### config.mk
export PLATFORM = asap7
export DESIGN_NAME = tri_span_gen
export DESIGN_NICKNAME = d
export VERILOG_FILES = /design/src/rtl/tri_span_pkg.sv /design/src/rtl/tri_edge_acc.sv /design/src/rtl/tri_span_gen.sv
export SDC_FILE = /design/constraint.sdc
export NUM_CORES = 1
export LEC_CHECK = 0
export BUFFER_PORTS_ARGS = -buffer_cell BUFx2_ASAP7_75t_R
export CORE_UTILIZATION = 50
export CORNER = TC
export CTS_BUF_LIST = BUFx4_ASAP7_75t_R BUFx8_ASAP7_75t_R
export DETAILED_ROUTE_END_ITERATION = 12
export PLACE_DENSITY = 0.69
export SLEW_MARGIN = 10
export SYNTH_ARGS = -nofsm -noshare
export SYNTH_HDL_FRONTEND = slang
export SYNTH_SLANG_ARGS = --single-unit
### constraint.sdc
# times in ps, capacitances in fF
create_clock -name wb_clk_i -period 1352 [get_ports wb_clk_i]
set_input_delay 202.8 -clock wb_clk_i [delete_from_list [all_inputs] [get_ports wb_clk_i]]
set_output_delay 202.8 -clock wb_clk_i [all_outputs]
set_load 1 [all_outputs]
### src/rtl/tri_span_pkg.sv
// tri_span_pkg
// Shared types and constants for the triangle scanline span generator:
// FSM state encoding, Wishbone register word addresses, CTRL/STATUS bit
// positions and width helpers for the slope and accumulator datapaths.
package tri_span_pkg;

    typedef enum logic [1:0] {
        ST_IDLE   = 2'd0,
        ST_SETUP  = 2'd1,
        ST_WALK   = 2'd2,
        ST_FINISH = 2'd3
    } span_state_t;

    localparam logic [2:0] ADR_V0     = 3'd0;
    localparam logic [2:0] ADR_V1     = 3'd1;
    localparam logic [2:0] ADR_V2     = 3'd2;
    localparam logic [2:0] ADR_S02    = 3'd3;
    localparam logic [2:0] ADR_S01    = 3'd4;
    localparam logic [2:0] ADR_S12    = 3'd5;
    localparam logic [2:0] ADR_CTRL   = 3'd6;
    localparam logic [2:0] ADR_STATUS = 3'd7;

    localparam int CTRL_START  = 0;
    localparam int CTRL_ABORT  = 1;
    localparam int CTRL_IRQ_EN = 2;

    localparam int STAT_BUSY  = 0;
    localparam int STAT_DONE  = 1;
    localparam int STAT_CNT_LSB = 16;

    // Signed slope: integer part, fraction and a sign bit.
    function automatic int slope_w(input int coord_w, input int frac_w);
        return coord_w + frac_w + 1;
    endfunction

    // Accumulator: one extra bit over the slope so overshoot past the
    // right edge can still be told apart from negative values.
    function automatic int acc_w(input int coord_w, input int frac_w);
        return coord_w + frac_w + 2;
    endfunction

endpackage

### src/rtl/tri_edge_acc.sv
// tri_edge_acc
// Fixed-point edge walker for one triangle edge.
//   clk_sys, rst_b : clock, asynchronous active-low reset
//   load           : acc <= (load_x << FRAC_W) + load_slope/2, slope latched
//   step           : acc <= acc + latched slope (load has priority)
//   load_x         : starting x of the edge (integer pixels)
//   load_slope     : signed dx/dy in FRAC_W fractional bits
//   x_clamped      : integer part of acc clamped to [0, 2^COORD_W-1]
module tri_edge_acc
    import tri_span_pkg::*;
#(
    parameter int COORD_W = 8,
    parameter int FRAC_W  = 8
)
(
    input  logic                       clk_sys,
    input  logic                       rst_b,
    input  logic                       load,
    input  logic                       step,
    input  logic [COORD_W-1:0]         load_x,
    input  logic [COORD_W+FRAC_W:0]    load_slope,
    output logic [COORD_W-1:0]         x_clamped
);

    localparam int SLOPE_W = slope_w(COORD_W, FRAC_W);
    localparam int ACC_W   = acc_w(COORD_W, FRAC_W);

    logic signed [ACC_W-1:0] acc;
    logic signed [ACC_W-1:0] slope_q;
    logic signed [ACC_W-1:0] slope_ext;
    logic signed [ACC_W-1:0] x_fix;
    logic signed [ACC_W-1:0] half_step;

    assign slope_ext = {load_slope[SLOPE_W-1], load_slope};
    assign x_fix     = {2'b00, load_x, {FRAC_W{1'b0}}};
    // Half a slope step moves the sample point to the pixel centre.
    assign half_step = slope_ext >>> 1;

    always_ff @(posedge clk_sys or negedge rst_b) begin
        if (!rst_b) begin
            acc     <= '0;
            slope_q <= '0;
        end else if (load) begin
            acc     <= x_fix + half_step;
            slope_q <= slope_ext;
        end else if (step) begin
            acc     <= acc + slope_q;
        end
    end

    // Top bit set: negative. Next bit set on a non-negative value: the
    // integer part is at least 2^COORD_W.
    always_comb begin
        x_clamped = acc[FRAC_W +: COORD_W];
        if (acc[ACC_W-1]) begin
            x_clamped = '0;
        end else if (acc[ACC_W-2]) begin
            x_clamped = '1;
        end
    end

endmodule

### src/rtl/tri_span_gen.sv
// tri_span_gen
// Triangle scanline span generator with a Wishbone classic register slave.
// Software loads three y-sorted vertices and three edge slopes, writes
// START, and the block emits one clamped {y, x_start, x_end} span per
// scanline from y0 to y2-1 on a valid/ready stream.
//
// Ports:
//   wb_clk_i, wb_rst_ni     : clock, asynchronous active-low reset
//   wbs_stb_i/cyc_i/we_i    : Wishbone classic strobe, cycle, write enable
//   wbs_sel_i, wbs_adr_i    : byte selects, word address [4:2]
//   wbs_dat_i / wbs_dat_o   : write / read data
//   wbs_ack_o               : registered acknowledge
//   span_valid/span_ready   : span stream handshake
//   span_y, span_x_start,
//   span_x_end              : scanline and inclusive ordered bounds
//   irq_o                   : done & IRQ_EN (only with TRI_SPAN_IRQ_EN)
//   busy                    : walk in progress
//
// Build option: define TRI_SPAN_IRQ_EN to add irq_o and a writable CTRL.IRQ_EN.
//
// state  | meaning
// IDLE   | waiting for START
// SETUP  | load edge accumulators, decide whether any line exists
// WALK   | present one span per line, advance on accept
// FINISH | set done, latch span count
module tri_span_gen
    import tri_span_pkg::*;
#(
    parameter int COORD_W = 8,
    parameter int FRAC_W  = 8
)
(
    input  logic               wb_clk_i,
    input  logic               wb_rst_ni,
    input  logic               wbs_stb_i,
    input  logic               wbs_cyc_i,
    input  logic               wbs_we_i,
    input  logic [3:0]         wbs_sel_i,
    input  logic [4:2]         wbs_adr_i,
    input  logic [31:0]        wbs_dat_i,
    output logic               wbs_ack_o,
    output logic [31:0]        wbs_dat_o,
    output logic               span_valid,
    input  logic               span_ready,
    output logic [COORD_W-1:0] span_y,
    output logic [COORD_W-1:0] span_x_start,
    output logic [COORD_W-1:0] span_x_end,
`ifdef TRI_SPAN_IRQ_EN
    output logic               irq_o,
`endif
    output logic               busy
);

    localparam int SLOPE_W = slope_w(COORD_W, FRAC_W);
    localparam logic [COORD_W-1:0] ONE = COORD_W'(1);

    logic [31:0]        regs [0:5];
    span_state_t        state;
    logic [COORD_W-1:0] y_q;
    logic [15:0]        span_cnt;
    logic [15:0]        span_count;
    logic               done;
    logic               done_nxt;
    logic               irq_en;

    logic               bus_req;
    logic               wr_commit;
    logic               wr_ctrl;
    logic               abort_req;
    logic               start_req;
    logic               done_clr;
    logic [31:0]        rd_data;

    logic [COORD_W-1:0] x0, x1, y0, y1, y2;
    logic [SLOPE_W-1:0] s02, s01, s12;
    logic [COORD_W-1:0] y_nxt;
    logic               y_last;
    logic               accept;
    logic               load_l;
    logic               load_s;
    logic               use_short2;
    logic [COORD_W-1:0] xs_load;
    logic [SLOPE_W-1:0] ss_load;
    logic [COORD_W-1:0] x_long;
    logic [COORD_W-1:0] x_short;

    // ------------------------------------------------------------------
    // Bus: ack one cycle after the request; writes take effect at the end
    // of the ack cycle, so START seen in cycle N moves the FSM at N+1.
    // ------------------------------------------------------------------
    assign bus_req   = wbs_stb_i & wbs_cyc_i & ~wbs_ack_o;
    assign wr_commit = wbs_stb_i & wbs_cyc_i & wbs_we_i & wbs_ack_o;
    assign wr_ctrl   = wr_commit & (wbs_adr_i == ADR_CTRL) & wbs_sel_i[0];
    assign abort_req = wr_ctrl & wbs_dat_i[CTRL_ABORT];
    assign start_req = wr_ctrl & wbs_dat_i[CTRL_START] & ~abort_req & ~busy;
    assign done_clr  = wr_commit & (wbs_adr_i == ADR_STATUS) & wbs_sel_i[0]
                     & wbs_dat_i[STAT_DONE];

    always_ff @(posedge wb_clk_i or negedge wb_rst_ni) begin
        if (!wb_rst_ni) begin
            for (int i = 0; i < 6; i++) begin
                regs[i] <= '0;
            end
        end else if (wr_commit && !busy && (wbs_adr_i <= ADR_S12)) begin
            for (int b = 0; b < 4; b++) begin
                if (wbs_sel_i[b]) begin
                    regs[wbs_adr_i][8*b +: 8] <= wbs_dat_i[8*b +: 8];
                end
            end
        end
    end

    always_comb begin
        rd_data = '0;
        case (wbs_adr_i)
            ADR_CTRL:   rd_data[CTRL_IRQ_EN] = irq_en;
            ADR_STATUS: rd_data = {span_count, 14'd0, done, busy};
            default:    rd_data = regs[wbs_adr_i];
        endcase
    end

    always_ff @(posedge wb_clk_i or negedge wb_rst_ni) begin
        if (!wb_rst_ni) begin
            wbs_ack_o <= 1'b0;
            wbs_dat_o <= '0;
        end else begin
            wbs_ack_o <= bus_req;
            wbs_dat_o <= (bus_req && !wbs_we_i) ? rd_data : '0;
        end
    end

    // ------------------------------------------------------------------
    // Done flag and optional interrupt
    // ------------------------------------------------------------------
    always_comb begin
        done_nxt = done;
        if (done_clr) begin
            done_nxt = 1'b0;
        end
        if (state == ST_FINISH && !abort_req) begin
            done_nxt = 1'b1;
        end
    end

    always_ff @(posedge wb_clk_i or negedge wb_rst_ni) begin
        if (!wb_rst_ni) begin
            done <= 1'b0;
        end else begin
            done <= done_nxt;
        end
    end

`ifdef TRI_SPAN_IRQ_EN
    logic irq_en_nxt;

    assign irq_en_nxt = wr_ctrl ? wbs_dat_i[CTRL_IRQ_EN] : irq_en;

    // irq follows the next-state of done so it rises together with done.
    always_ff @(posedge wb_clk_i or negedge wb_rst_ni) begin
        if (!wb_rst_ni) begin
            irq_en <= 1'b0;
            irq_o  <= 1'b0;
        end else begin
            irq_en <= irq_en_nxt;
            irq_o  <= done_nxt & irq_en_nxt;
        end
    end
`else
    assign irq_en = 1'b0;
`endif

    // ------------------------------------------------------------------
    // Geometry fields
    // ------------------------------------------------------------------
    assign x0  = regs[ADR_V0][0 +: COORD_W];
    assign y0  = regs[ADR_V0][16 +: COORD_W];
    assign x1  = regs[ADR_V1][0 +: COORD_W];
    assign y1  = regs[ADR_V1][16 +: COORD_W];
    assign y2  = regs[ADR_V2][16 +: COORD_W];
    assign s02 = regs[ADR_S02][SLOPE_W-1:0];
    assign s01 = regs[ADR_S01][SLOPE_W-1:0];
    assign s12 = regs[ADR_S12][SLOPE_W-1:0];

    assign accept = span_valid & span_ready;
    assign y_nxt  = y_q + ONE;
    assign y_last = (y_q == (y2 - ONE));

    // ------------------------------------------------------------------
    // FSM
    // ------------------------------------------------------------------
    always_ff @(posedge wb_clk_i or negedge wb_rst_ni) begin
        if (!wb_rst_ni) begin
            state      <= ST_IDLE;
            busy       <= 1'b0;
            span_valid <= 1'b0;
            y_q        <= '0;
            span_cnt   <= '0;
            span_count <= '0;
        end else if (abort_req) begin
            state      <= ST_IDLE;
            busy       <= 1'b0;
            span_valid <= 1'b0;
            span_count <= span_cnt + {15'd0, accept};
        end else begin
            case (state)
                ST_IDLE: begin
                    if (start_req) begin
                        state    <= ST_SETUP;
                        busy     <= 1'b1;
                        span_cnt <= '0;
                    end
                end
                ST_SETUP: begin
                    y_q <= y0;
                    if (y0 == y2) begin
                        state <= ST_FINISH;
                    end else begin
                        state      <= ST_WALK;
                        span_valid <= 1'b1;
                    end
                end
                ST_WALK: begin
                    if (accept) begin
                        span_cnt <= span_cnt + 16'd1;
                        if (y_last) begin
                            state      <= ST_FINISH;
                            span_valid <= 1'b0;
                        end else begin
                            y_q <= y_nxt;
                        end
                    end
                end
                ST_FINISH: begin
                    state      <= ST_IDLE;
                    busy       <= 1'b0;
                    span_count <= span_cnt;
                end
                default: begin
                    state <= ST_IDLE;
                    busy  <= 1'b0;
                end
            endcase
        end
    end

    // ------------------------------------------------------------------
    // Edge accumulators. The short edge switches to V1->V2 when the line
    // about to be presented is y1; with y0 == y1 that is the first line.
    // ------------------------------------------------------------------
    assign load_l     = (state == ST_SETUP);
    assign use_short2 = (state == ST_SETUP) ? (y0 == y1) : 1'b1;
    assign load_s     = (state == ST_SETUP) | (accept & (y_nxt == y1));
    assign xs_load    = use_short2 ? x1  : x0;
    assign ss_load    = use_short2 ? s12 : s01;

    tri_edge_acc #(
        .COORD_W    (COORD_W),
        .FRAC_W     (FRAC_W)
    ) u_edge_long (
        .clk_sys    (wb_clk_i),
        .rst_b      (wb_rst_ni),
        .load       (load_l),
        .step       (accept),
        .load_x     (x0),
        .load_slope (s02),
        .x_clamped  (x_long)
    );

    tri_edge_acc #(
        .COORD_W    (COORD_W),
        .FRAC_W     (FRAC_W)
    ) u_edge_short (
        .clk_sys    (wb_clk_i),
        .rst_b      (wb_rst_ni),
        .load       (load_s),
        .step       (accept),
        .load_x     (xs_load),
        .load_slope (ss_load),
        .x_clamped  (x_short)
    );

    // ------------------------------------------------------------------
    // Span outputs: ordered bounds of the two clamped edges.
    // ------------------------------------------------------------------
    assign span_y = y_q;

    always_comb begin
        if (x_long <= x_short) begin
            span_x_start = x_long;
            span_x_end   = x_short;
        end else begin
            span_x_start = x_short;
            span_x_end   = x_long;
        end
    end

endmodule

# After elaboration in Yosys (flattened, before gate mapping)
# Cells that the tools add are included.
# W data, S select, Z words.
word_totals:
  input_bits: 45
  reg_bits: 340
classes:
  bitwise: 20
  mux: 63
  reduce_logical: 23
  add_sub_neg: 8
  n_eq_ne: 16
  n_lt_le_gt_ge: 4
op_table:
  columns: ["cell", "count"]
  rows:
  - ["$mux W192", 7]
  - ["$bwmux W192", 4]
  - ["$demux W32 S3", 4]
  - ["$mux W32", 4]
  - ["$bmux W32 S3", 1]
  - ["$mux W16", 5]
  - ["$mux W8", 10]
  - ["$mux W18", 4]
  - ["$pmux W29 S2", 1]
  - ["$add A17 B16 Y18", 2]
  - ["$add A18 B17 Y18", 2]
  - ["$eq A8 B8 Y1", 4]
  - ["$pmux W16 S2", 1]
  - ["$mux W24", 1]
  - ["$mux W17", 1]
  - ["$add A16 B1 Y16", 1]
  - ["$add A16 B1 Y16 const B", 1]
  - ["$pmux W8 S2", 1]
  - ["$and A1 B1 Y1", 15]
  - ["$ne A3 B3 Y1 const B", 4]
  - ["$reduce_and A4 Y1", 3]
  - ["$reduce_bool A2 Y1", 6]
  - ["$mux W1", 11]
  - ["$add A8 B1 Y8 const B", 1]
  - ["23 further kinds", 40]

# Logic depth before layout (Yosys ltp)
# Gate-level depths: netlist of the first run.
depth:
  word_depth: 16
  mapped_depth: 18

# By module
# From an unflattened synthesis of the first run, not the netlist that was laid out.
unflattened:
  cells_unflattened: 2137
  hier_area_um2: 308.527
by_module_without_submodules:
  columns: ["mod", "area_each_um2", "cells_per_inst", "instances"]
  rows:
  - ["tri_span_gen", 212.460, 1431, 1]
  - ["tri_edge_acc (u_edge_short)", 48.653, 360, 1]
  - ["tri_edge_acc (u_edge_long)", 47.414, 346, 1]

# Worst setup path before layout of the first run
# No wires, ideal clock.
synth_timing:
  kind: "register to output"
  startpoint: "reg u_edge_short.acc[17]"
  endpoint: "out span_x_end[1]"
  stages_incl_launch_ff: 12
  required_ps: 1149.2
  n_path_buf: 1
  path_slack_ps: 776.3
  arrival_ps: 372.9
  path_cell_list: "DFFASRHQNx1 > INVx1 > AO21x1 > INVx1 > AND2x2 > OR3x1 > OR4x1 > AND2x2 > INVx1 > BUFx2 > NOR2x1 > AO21x1"
synth_via:
  elab_chain_cells: 3
synth_rtl:
  columns: ["element", "line", "text"]
  rows:
  - ["start, declared", "tri_edge_acc.sv:28", "logic signed [ACC_W-1:0] acc;"]
  - ["start signal, assigned", "tri_edge_acc.sv:44", "acc <= x_fix + half_step;"]
  - ["start signal, assigned", "tri_edge_acc.sv:47", "acc <= acc + slope_q;"]
  - ["$mux W8 (*)", "tri_edge_acc.sv:55", "if (acc[ACC_W-1]) begin"]
  - ["$le A8 B8 Y1", "tri_span_gen.sv:288", "if (x_long <= x_short) begin"]
  - ["$mux W8 (*)", "tri_span_gen.sv:288", null]
  - ["end, declared", "tri_span_gen.sv:47", "output logic [COORD_W-1:0] span_x_end,"]
# Mark *: on every way between the ends. The rest lies on a longest branch, timed or not.

# Worst setup path in the final report of the first run
layout_timing:
  startpoint: "reg regs[148] in the netlist's numbering"
  endpoint: "reg u_edge_short.acc[16]"
layout_via:
  elab_chain_cells: 5
layout_rtl:
  columns: ["element", "line", "text"]
  rows:
  - ["start, declared", "tri_span_gen.sv:57", "logic [31:0] regs [0:5];"]
  - ["start signal, assigned by index", "tri_span_gen.sv:107", "regs[wbs_adr_i][8*b +: 8] <= wbs_dat_i[8*b +: 8];"]
  - ["$eq A8 B8 Y1", "tri_span_gen.sv:251", "assign use_short2 = (state == ST_SETUP) ? (y0 == y1) : 1'b1;"]
  - ["$mux W1", "tri_span_gen.sv:251", null]
  - ["$mux W8 or $mux W17 (tied branches)", "tri_span_gen.sv:253, tri_span_gen.sv:254", null]
  - ["$add A17 B16 Y18", "tri_edge_acc.sv:44", null]
  - ["$mux W18", "tri_edge_acc.sv:43", "end else if (load) begin"]
# Parallel ways exist; a longest one is shown, timed or not.
# A chain may end at the register's enable or synchronous reset.

==> impl_metrics.csv, run 1 <==
group,metric,value,unit
outcome,status,"completed",
routing,viasPerCell,7.94,
floorplan,dieHeight,26.5,um
clocking,cts.path.max_buffers,3,
floorplan,core,594,um2
clocking,cts_setup_buffers,0,
critical_path,start_kind,"flip-flop",
place,io_buffer_count,103,
clocking,insertion_delay,87,ps
clocking,cts_tree,"built",
pwr,total_leakage_power,0.254,uW
routing,routed_wl,7.11,mm
final_layout,synthToLayoutAreaGrowth,10.0,%
critical_path,cp-end-kind,"flip-flop",
floorplan,initial_utilization,0.506,
clocking,clockRootBuffer,"BUFx8",
yosys,synth_seq_cells,340,
worst_hold_path,hp-start,"done",
place,post-place-ws,627,ps
floorplan,row_count,90,
yosys,synth_area,301,um2
final_layout,drive_above_1_share,0.270,
clocking,clk_pin_slew,16,ps
place,place_area,319,um2
timing,post-route-period-util,0.553,
pwr,ir_drop,1.74,mV
yosys,avgSynthCellArea,0.144,um2
final_layout,antenna_cells,0,
final_layout,final_nets,2502,
worst_hold_path,min_path_type,"flip-flop to flip-flop",
timing,drv_slew,0,
critical_path,critical_path_required,1419,ps
final_layout,final_cell_mix,"340 x DFFASRHQNx1, 340 x TIEHIx1, 329 x AO21x1",
yosys,synth.distinct_cells,42,
routing,wire_per_inst,2.67,um
final_layout,fin_area,331,um2
clocking,cts_max_level,2,
job,drv_cap,0,
routing,dr.pass1.iters,4,
timing,hold_viol_final,0,
timing,whs,57.6,ps
critical_path,cpLargestDelayFamily,"compound AO/OA/AOI/OAI gates",
timing,worst_pin_slew,261,ps
place,dp_hpwl,4.97,mm
routing,drtIter0Drc,625,
routing,vias,21100,
critical_path,critPathBufInv,1,
floorplan,io_pins,104,
global_route,grt_start_max_net_pins,159,
routing,drtAntennaViolNets,0,
clocking,ctsResizeCount,0,
routing,drcViolationCount,0,
yosys,synthCells,2093,
place,gpl.final_weighted_congestion,0.595,
timing,setup_viol,0,
final_layout,final_cells,2661,
floorplan,die_x,26.5,um
global_route,gr-total-overflow,0,
timing,period_minus_slack,748,ps
critical_path,cpMostUsedCell,"AO21x1",
critical_path,crit_fanout,35,
place,dp.cells,2582,
yosys,synth_seq_area_share,0.428,
clocking,clkSinkCount,340,
timing,fin_worst_skew,6.12,ps
timing,tns,0,ps
critical_path,arrival,815,ps
global_route,grt_pass1_wl,10.7,mm
timing,relSlewSlack,0.186,
critical_path,max_stage_delay,140,ps
pwr,cellPowerDensity,3880,nW/um2
global_route,grt_pass1_vias,18900,
clocking,hold_buffers,0,
timing,rsz0062_at_grt,"false",
global_route,track_usage,0.120,
critical_path,r2r-start,"regs[148]",
critical_path,critical_path.startpoint,"regs[148]",
floorplan,dieArea,704,um2
timing,setup_ws,604,ps
critical_path,crit_chain,"XOR2x2 -> OR4x1 -> OAI21x1 -> AOI21x1 -> FAx1 -> INVx1 -> MAJx2 -> OA211x2 -> AO21x1 -> MAJx2 -> OA31x2 -> AO21x1 -> XNOR2x2 -> AO21x1 -> OA21x2 -> OA22x2",
critical_path,critPathKind,"flip-flop to flip-flop",
clocking,cts-buffers-inserted,43,
yosys,yosysWarnings,1,
critical_path,slowest_stage,"OAI21x1",
timing,max_freq,1340,MHz
==> power breakdown <==
| group | total (uW) | switching (uW) | internal (uW) |
|---|---|---|---|
| registers | 399 | 77.0 | 322 |
| clock network | 263 | 113 | 150 |
| logic | 622 | 289 | 333 |
| total | 1280 | 478 | 805 |
==> layout make-up <==
class,instances,area [um2]
clock buffer,65,10.5
clock inverter,12,0.744
fill,3052,263
inverter,134,5.88
multi-input combinational,1475,156
sequential,340,129
tap,180,5.25
tie,340,14.9
timing repair buffer,115,9.48
==> cell usage after synthesis (all sizes together) <==
library cell	count	area, um2
AND2	96	8.40
AND3	44	3.85
AND4	12	1.22
AND5	3	0.350
AO21	329	28.8
AO211	4	0.933
AO22	8	1.05
AO221	2	0.292
AO31	3	0.700
AO32	4	0.467
AOI21	41	4.78
AOI211	1	0.175
AOI22	7	1.02
BUF	143	10.6
DFFASRHQN	340	129
FA	8	1.63
INV	134	5.88
MAJ	37	4.86
NAND2	72	6.30
NAND3	3	0.481
NOR2	263	23.0
NOR3	4	0.642
OA21	76	7.76
OA211	50	5.83
OA22	24	3.50
OA221	1	0.233
OA222	14	2.45
OA31	2	0.437
OA33	1	0.146
OAI21	28	3.27
OAI22	72	10.5
OR2	49	4.29
OR3	75	6.56
OR4	19	1.94
OR5	1	0.117
TIEHI	1	0.0437
XNOR2	72	11.6
XOR2	50	8.02
==> routing by layer <==
metal / track usage / wire (um)
M2: 0.279 / 2510
M3: 0.252 / 3640
M4: 0.0259 / 708
M5: 0.0279 / 235
M6: 0 / 6
M7: 0 / 0
==> sequential cells by signal (all words and copies together), names as in the netlist <==
name	flops
span_y	8
span_cnt	16
regs	192
span_valid	1
wbs_dat_o	32
state	2
u_edge_long.slope_q	17
span_count	16
wbs_ack_o	1
u_edge_short.slope_q	17
u_edge_long.acc	18
done	1
u_edge_short.acc	18
busy	1
==> path summary, 6_finish.rpt <==
check,slack (ps),cells after the start,to
max,604,16,u_edge_short.acc[16]
min reg2reg,58,1,done
max reg2reg,604,16,u_edge_short.acc[16]
min,58,1,done
max in group asynchronous,999,3,wbs_dat_o[24]
min in group asynchronous,120,1,regs[157]
==> kinds of logic after synthesis <==
kind of cell | share of synthesized area
other cells | 0.000145
compound gates | 0.240
simple gates | 0.190
fa+ha+maj | 0.0216
buf+inv | 0.0548
flops | 0.428
xor+xnor | 0.0651
==> stage by stage <==
step                       util  total power, uW
after detailed placement  0.537             1020
after floorplan               -              942
after global routing      0.557             1330
after global placement    0.537             1010
final                     0.557             1280
after CTS                 0.556             1280
Note: power is estimated with default switching activity, not from simulation.
==> run 2: changes to the inputs <==
==> constraint.sdc (replaced) <==
# times in ps, capacitances in fF
create_clock -name wb_clk_i -period 760 [get_ports wb_clk_i]
set_input_delay 114 -clock wb_clk_i [delete_from_list [all_inputs] [get_ports wb_clk_i]]
set_output_delay 114 -clock wb_clk_i [all_outputs]
set_load 1 [all_outputs]
==> impl_metrics.csv, run 2 (same netlist as run 1, synthesis figures left out) <==
group,metric,value,unit
global_route,m2_usage,0.277,
clocking,clockRootBuffer,"BUFx8",
timing,whs,29.5,ps
job,drv_cap,0,
clocking,insertion_delay,87,ps
global_route,track_usage,0.119,
clocking,ctsResizeCount,0,
final_layout,top_register,"regs",
final_layout,antenna_cells,0,
routing,wire_per_inst,2.65,um
global_route,grt_pass1_wl,10.7,mm
clocking,hold_buffers,0,
worst_hold_path,min_path_type,"input port to asynchronous set/reset pin",
critical_path,crit_fanout,30,
final_layout,drive_above_1_share,0.271,
clocking,cts_setup_buffers,0,
timing,hold_viol_final,0,
clocking,clk_pin_slew,15,ps
critical_path,critPathKind,"flip-flop to flip-flop",
routing,viasPerCell,7.97,
final_layout,reg_top3,"regs x192, wbs_dat_o x32",
routing,dr.pass1.iters,4,
critical_path,crit_chain,"INVx2 -> AND2x2 -> OAI21x1 -> AO21x1 -> FAx1 -> INVx1 -> MAJx2 -> OA211x2 -> AO21x1 -> MAJx2 -> OA31x2 -> AO21x1 -> XNOR2x2 -> AO21x1 -> OA21x2 -> OA22x2",
clocking,cts-buffers-inserted,41,
clocking,clkSinkCount,340,
routing,vias,21200,
critical_path,critPathBufInv,2,
critical_path,cpLargestDelayFamily,"compound AO/OA/AOI/OAI gates",
critical_path,r2r-start,"state[0]",
final_layout,final-seq-area,129,um2
critical_path,r2r_slack,92,ps
clocking,cts.path.max_buffers,3,
timing,setup_ws,92.1,ps
global_route,grt_pass1_vias,19200,
critical_path,ff2ff_path_depth,16,
critical_path,arrival,733,ps
floorplan,dieArea,704,um2
global_route,busiest_layer,"M2",
timing,setup_viol,0,
pwr,total_leakage_power,0.255,uW
final_layout,multi_input_comb_area,156,um2
critical_path,worstReg2RegEnd,"u_edge_short.acc[16]",
floorplan,io_pins,104,
final_layout,final_cell_mix,"340 x DFFASRHQNx1, 340 x TIEHIx1, 329 x AO21x1",
timing,max_freq,1500,MHz
clocking,cts_max_level,2,
timing,relSlewSlack,0.278,
pwr,cellPowerDensity,6870,nW/um2
timing,period_minus_slack,668,ps
routing,drtIter0Drc,619,
global_route,gr-total-overflow,0,
floorplan,row_count,90,
routing,routed_wl,7.07,mm
final_layout,largest_register_ffs,192,
final_layout,fillers,3109,
global_route,use_m4,0.0238,
critical_path,cp-end-kind,"flip-flop",
critical_path,slowest_stage,"DFFASRHQNx1",
global_route,grt_start_max_net_pins,126,
place,post-place-ws,109,ps
critical_path,cpMostUsedCell,"AO21x1",
place,io_buffer_count,103,
timing,drv_slew,0,
clocking,cts_tree,"built",
timing,fin_worst_skew,6.64,ps
place,dp_hpwl,4.96,mm
floorplan,dieHeight,26.5,um
final_layout,final_nets,2506,
timing,rsz0062_at_grt,"false",
outcome,status,"completed",
timing,tns,0,ps
floorplan,initial_utilization,0.506,
critical_path,max_stage_delay,88,ps
place,gpl.final_weighted_congestion,0.595,
global_route,grtUsagem3,0.253,
final_layout,synthToLayoutAreaGrowth,10.3,%
routing,drtAntennaViolNets,0,
pwr,ir_drop,2.78,mV
critical_path,critical_path_required,826,ps
floorplan,core,594,um2
critical_path,start_kind,"flip-flop",
routing,drcViolationCount,0,
timing,worst_pin_slew,231,ps
floorplan,die_x,26.5,um
timing,post-route-period-util,0.879,
[run 2: area by class of cell]
cell class	instances	share of cell area
Multi-Input combinational cell	1475	0.469
Tie cell	340	0.0448
Inverter	134	0.0177
Timing Repair Buffer	121	0.0312
Sequential cell	340	0.388
Clock buffer	67	0.0320
Tap cell	180	0.0158
Clock inverter	7	0.00145
[run 2: worst max path at each step]
stage                                    from              endpoint  slack [ps]  cells after the start
after floorplan                     regs[148]  u_edge_short.acc[16]         201                     17
after global placement               state[0]  u_edge_short.acc[16]         114                     16
after detailed placement             state[0]  u_edge_short.acc[16]         109                     16
after CTS                 u_edge_long.acc[16]         span_x_end[1]         100                      9
after global routing                 state[0]  u_edge_short.acc[16]          75                     16
final                                state[0]  u_edge_short.acc[16]          92                     16
[run 2: metrics by stage]
step / area (um2) / util / power [uW] / instances
final: 332 / 0.558 / 2280 / 2664
after global routing: 332 / 0.558 / 2360 / 2664
after CTS: 331 / 0.556 / 2280 / 2661
after detailed placement: 319 / 0.537 / 1820 / 2587
after global placement: 319 / 0.537 / 1810 / 2587
after floorplan: 316 / - / 1680 / 2432
[run 2: power breakdown]
| part | internal [uW] | total (uW) | leakage [uW] | switching, uW |
|---|---|---|---|---|
| clock | 268 | 463 | 0.0147 | 195 |
| combinational | 594 | 1110 | 0.176 | 517 |
| sequential | 573 | 707 | 0.0648 | 135 |
| total | 1430 | 2280 | 0.255 | 846 |
[run 2: metal layers]
| metal | wire length [um] | vias to the layer above |
|---|---|---|
| M6 | 0 | 2 |
| M3 | 3630 | 1369 |
| M4 | 719 | 163 |
| M2 | 2500 | 12200 |
| M7 | 5 | - |
| M1 | - | 7527 |
| M5 | 217 | 2 |
[run 2: worst reg2reg max path: cells and delay by family, from the launching register on]
kind / cells / stage delay, ps
xor+xnor: 1 / 30
simple gates: 1 / 70
compound gates: 9 / 300
flops: 1 / 88
buf+inv: 2 / 67
fa+ha+maj: 3 / 93
==> run 3: changes to the inputs <==
--- a/config.mk
+++ b/config.mk
@@ -5,7 +5,7 @@
 export SDC_FILE = /design/constraint.sdc
 export NUM_CORES = 1
 export LEC_CHECK = 0
-export BUFFER_PORTS_ARGS = -buffer_cell BUFx2_ASAP7_75t_R
+export BUFFER_PORTS_ARGS = -buffer_cell BUFx4_ASAP7_75t_R
 export CORE_UTILIZATION = 50
 export CORNER = TC
 export CTS_BUF_LIST = BUFx4_ASAP7_75t_R BUFx8_ASAP7_75t_R
==> impl_metrics.csv, run 3 (same netlist as run 1, synthesis figures left out) <==
group,metric,value,unit
outcome,status,"completed",
place,io_buffer_count,103,
final_layout,final_nets,2506,
critical_path,max_stage_delay,112,ps
pwr,p_clk_frac,0.198,
global_route,track_usage,0.118,
critical_path,slowest_stage,"DFFASRHQNx1",
floorplan,dieArea,704,um2
global_route,grt_start_max_net_pins,147,
final_layout,fillers,3123,
timing,worst_pin_slew,237,ps
place,place_area,323,um2
floorplan,io_pins,104,
routing,routed_wl,6.98,mm
pwr,pwr-share-comb,0.497,
critical_path,critPathKind,"flip-flop to output port",
final_layout,largest_register_ffs,192,
floorplan,row_count,90,
critical_path,cp-end-kind,"output port",
final_layout,top_register,"regs",
global_route,grt_pass1_wl,10.7,mm
clocking,hold_buffers,0,
clocking,clkSinkCount,340,
clocking,clk_pin_slew,14,ps
global_route,grt_pass1_vias,18700,
timing,drv_slew,0,
clocking,insertion_delay,88,ps
timing,post-route-period-util,0.867,
pwr,p_sw,845,uW
timing,tns,0,ps
clocking,ctsResizeCount,0,
routing,drtAntennaViolNets,0,
critical_path,critical_path_required,646,ps
routing,dr.pass1.iters,4,
final_layout,final_cell_mix,"340 x DFFASRHQNx1, 340 x TIEHIx1, 329 x AO21x1",
critical_path,start_kind,"flip-flop",
clocking,cts_max_level,2,
clocking,clockRootBuffer,"BUFx8",
clocking,cts_setup_buffers,0,
final_layout,multi_input_comb_area,156,um2
routing,vias,21100,
routing,wire_per_inst,2.63,um
floorplan,die_x,26.5,um
routing,drtIter0Drc,541,
final_layout,final-seq-area,129,um2
timing,rsz0062_at_grt,"false",
pwr,total_leakage_power,0.260,uW
worst_hold_path,min_path_type,"input port to asynchronous set/reset pin",
floorplan,initial_utilization,0.506,
pwr,p_seq_frac,0.306,
job,drv_cap,0,
pwr,intPower,1460,uW
pwr,ir_drop,2.43,mV
routing,drcViolationCount,0,
floorplan,core,594,um2
timing,period_minus_slack,659,ps
pwr,cellPowerDensity,6900,nW/um2
clocking,cts_tree,"built",
final_layout,fin_area,334,um2
clocking,cts.path.max_buffers,3,
timing,hold_viol_final,0,
critical_path,crit_fanout,19,
timing,setup_viol,0,
final_layout,synthToLayoutAreaGrowth,10.9,%
final_layout,antenna_cells,0,
final_layout,drive_above_1_share,0.270,
global_route,gr-total-overflow,0,
clocking,cts-buffers-inserted,43,
timing,max_freq,1520,MHz
pwr,p_total,2300,uW
critical_path,crit_chain,"AO21x1 -> AO22x1 -> OR4x1 -> OR4x1 -> AND2x2 -> INVx1 -> NOR2x1 -> AO21x1 -> BUFx4",
critical_path,arrival,545,ps
final_layout,reg_top3,"regs x192, wbs_dat_o x32",
routing,viasPerCell,7.95,
pwr,p_sw_frac,0.367,
timing,setup_ws,101,ps
place,dp_hpwl,4.91,mm
floorplan,dieHeight,26.5,um
timing,fin_worst_skew,6.72,ps
timing,relSlewSlack,0.258,
place,post-place-ws,130,ps
place,gpl.final_weighted_congestion,0.593,
run 3: power by group through the flow:
| stage | Sequential [uW] | Clock [uW] | Combinational, uW |
|---|---|---|---|
| 2_1_floorplan | 662 | 0 | 1010 |
| 3_3_place_gp | 711 | 0 | 1130 |
| 3_5_place_dp | 713 | 0 | 1140 |
| 4_1_cts | 703 | 458 | 1140 |
| 5_1_grt | 711 | 477 | 1190 |
| 6_report | 704 | 455 | 1140 |
run 3: metrics by stage:
step | util | hold WS (ps) | instances
final | 0.561 | 33.3 | 2659
after global routing | 0.561 | 28.1 | 2659
after CTS | 0.561 | 30.0 | 2658
after detailed placement | 0.543 | 57.2 | 2587
after global placement | 0.543 | 57.4 | 2587
after floorplan | - | 54.3 | 2432
run 3: cell type report:
class                      instances  share of cell area
multi-input combinational       1475               0.466
sequential                       340               0.386
tie                              340              0.0446
timing repair buffer             119              0.0376
clock buffer                      66              0.0311
inverter                         134              0.0176
tap                              180              0.0157
clock inverter                     5             0.00118
run 3: layer usage:
| metal | track usage | share of wire | wire length, um | up-vias |
|---|---|---|---|---|
| M1 | - | - | - | 7521 |
| M2 | 0.278 | 0.36 | 2520 | 12100 |
| M3 | 0.257 | 0.52 | 3660 | 1331 |
| M4 | 0.0231 | 0.095 | 664 | 149 |
| M5 | 0.0176 | 0.019 | 136 | 0 |
| M6 | 0 | 0 | 0 | 0 |
| M7 | 0 | 0 | 0 | - |
run 3: worst max-delay path, delay by kind of cell, from the launching register on:
family | cells | cell delay, ps
DFF | 1 | 112
and+or+nand+nor | 4 | 139
buffers and inverters | 2 | 89
AOI/OAI and AO/OA | 3 | 114
run 3: final timing paths:
path | from | to | slack (ps) | cells after the start
min | wb_rst_ni | regs[91] | 33 | 1
min reg2reg | done | done | 57 | 1
max | u_edge_long.acc[16] | span_x_end[6] | 101 | 9
max reg2reg | regs[179] | u_edge_short.acc[16] | 112 | 16
max in group asynchronous | wb_rst_ni | u_edge_short.acc[13] | 543 | 3
min in group wb_clk_i | wbs_stb_i | wbs_ack_o | 57 | 2
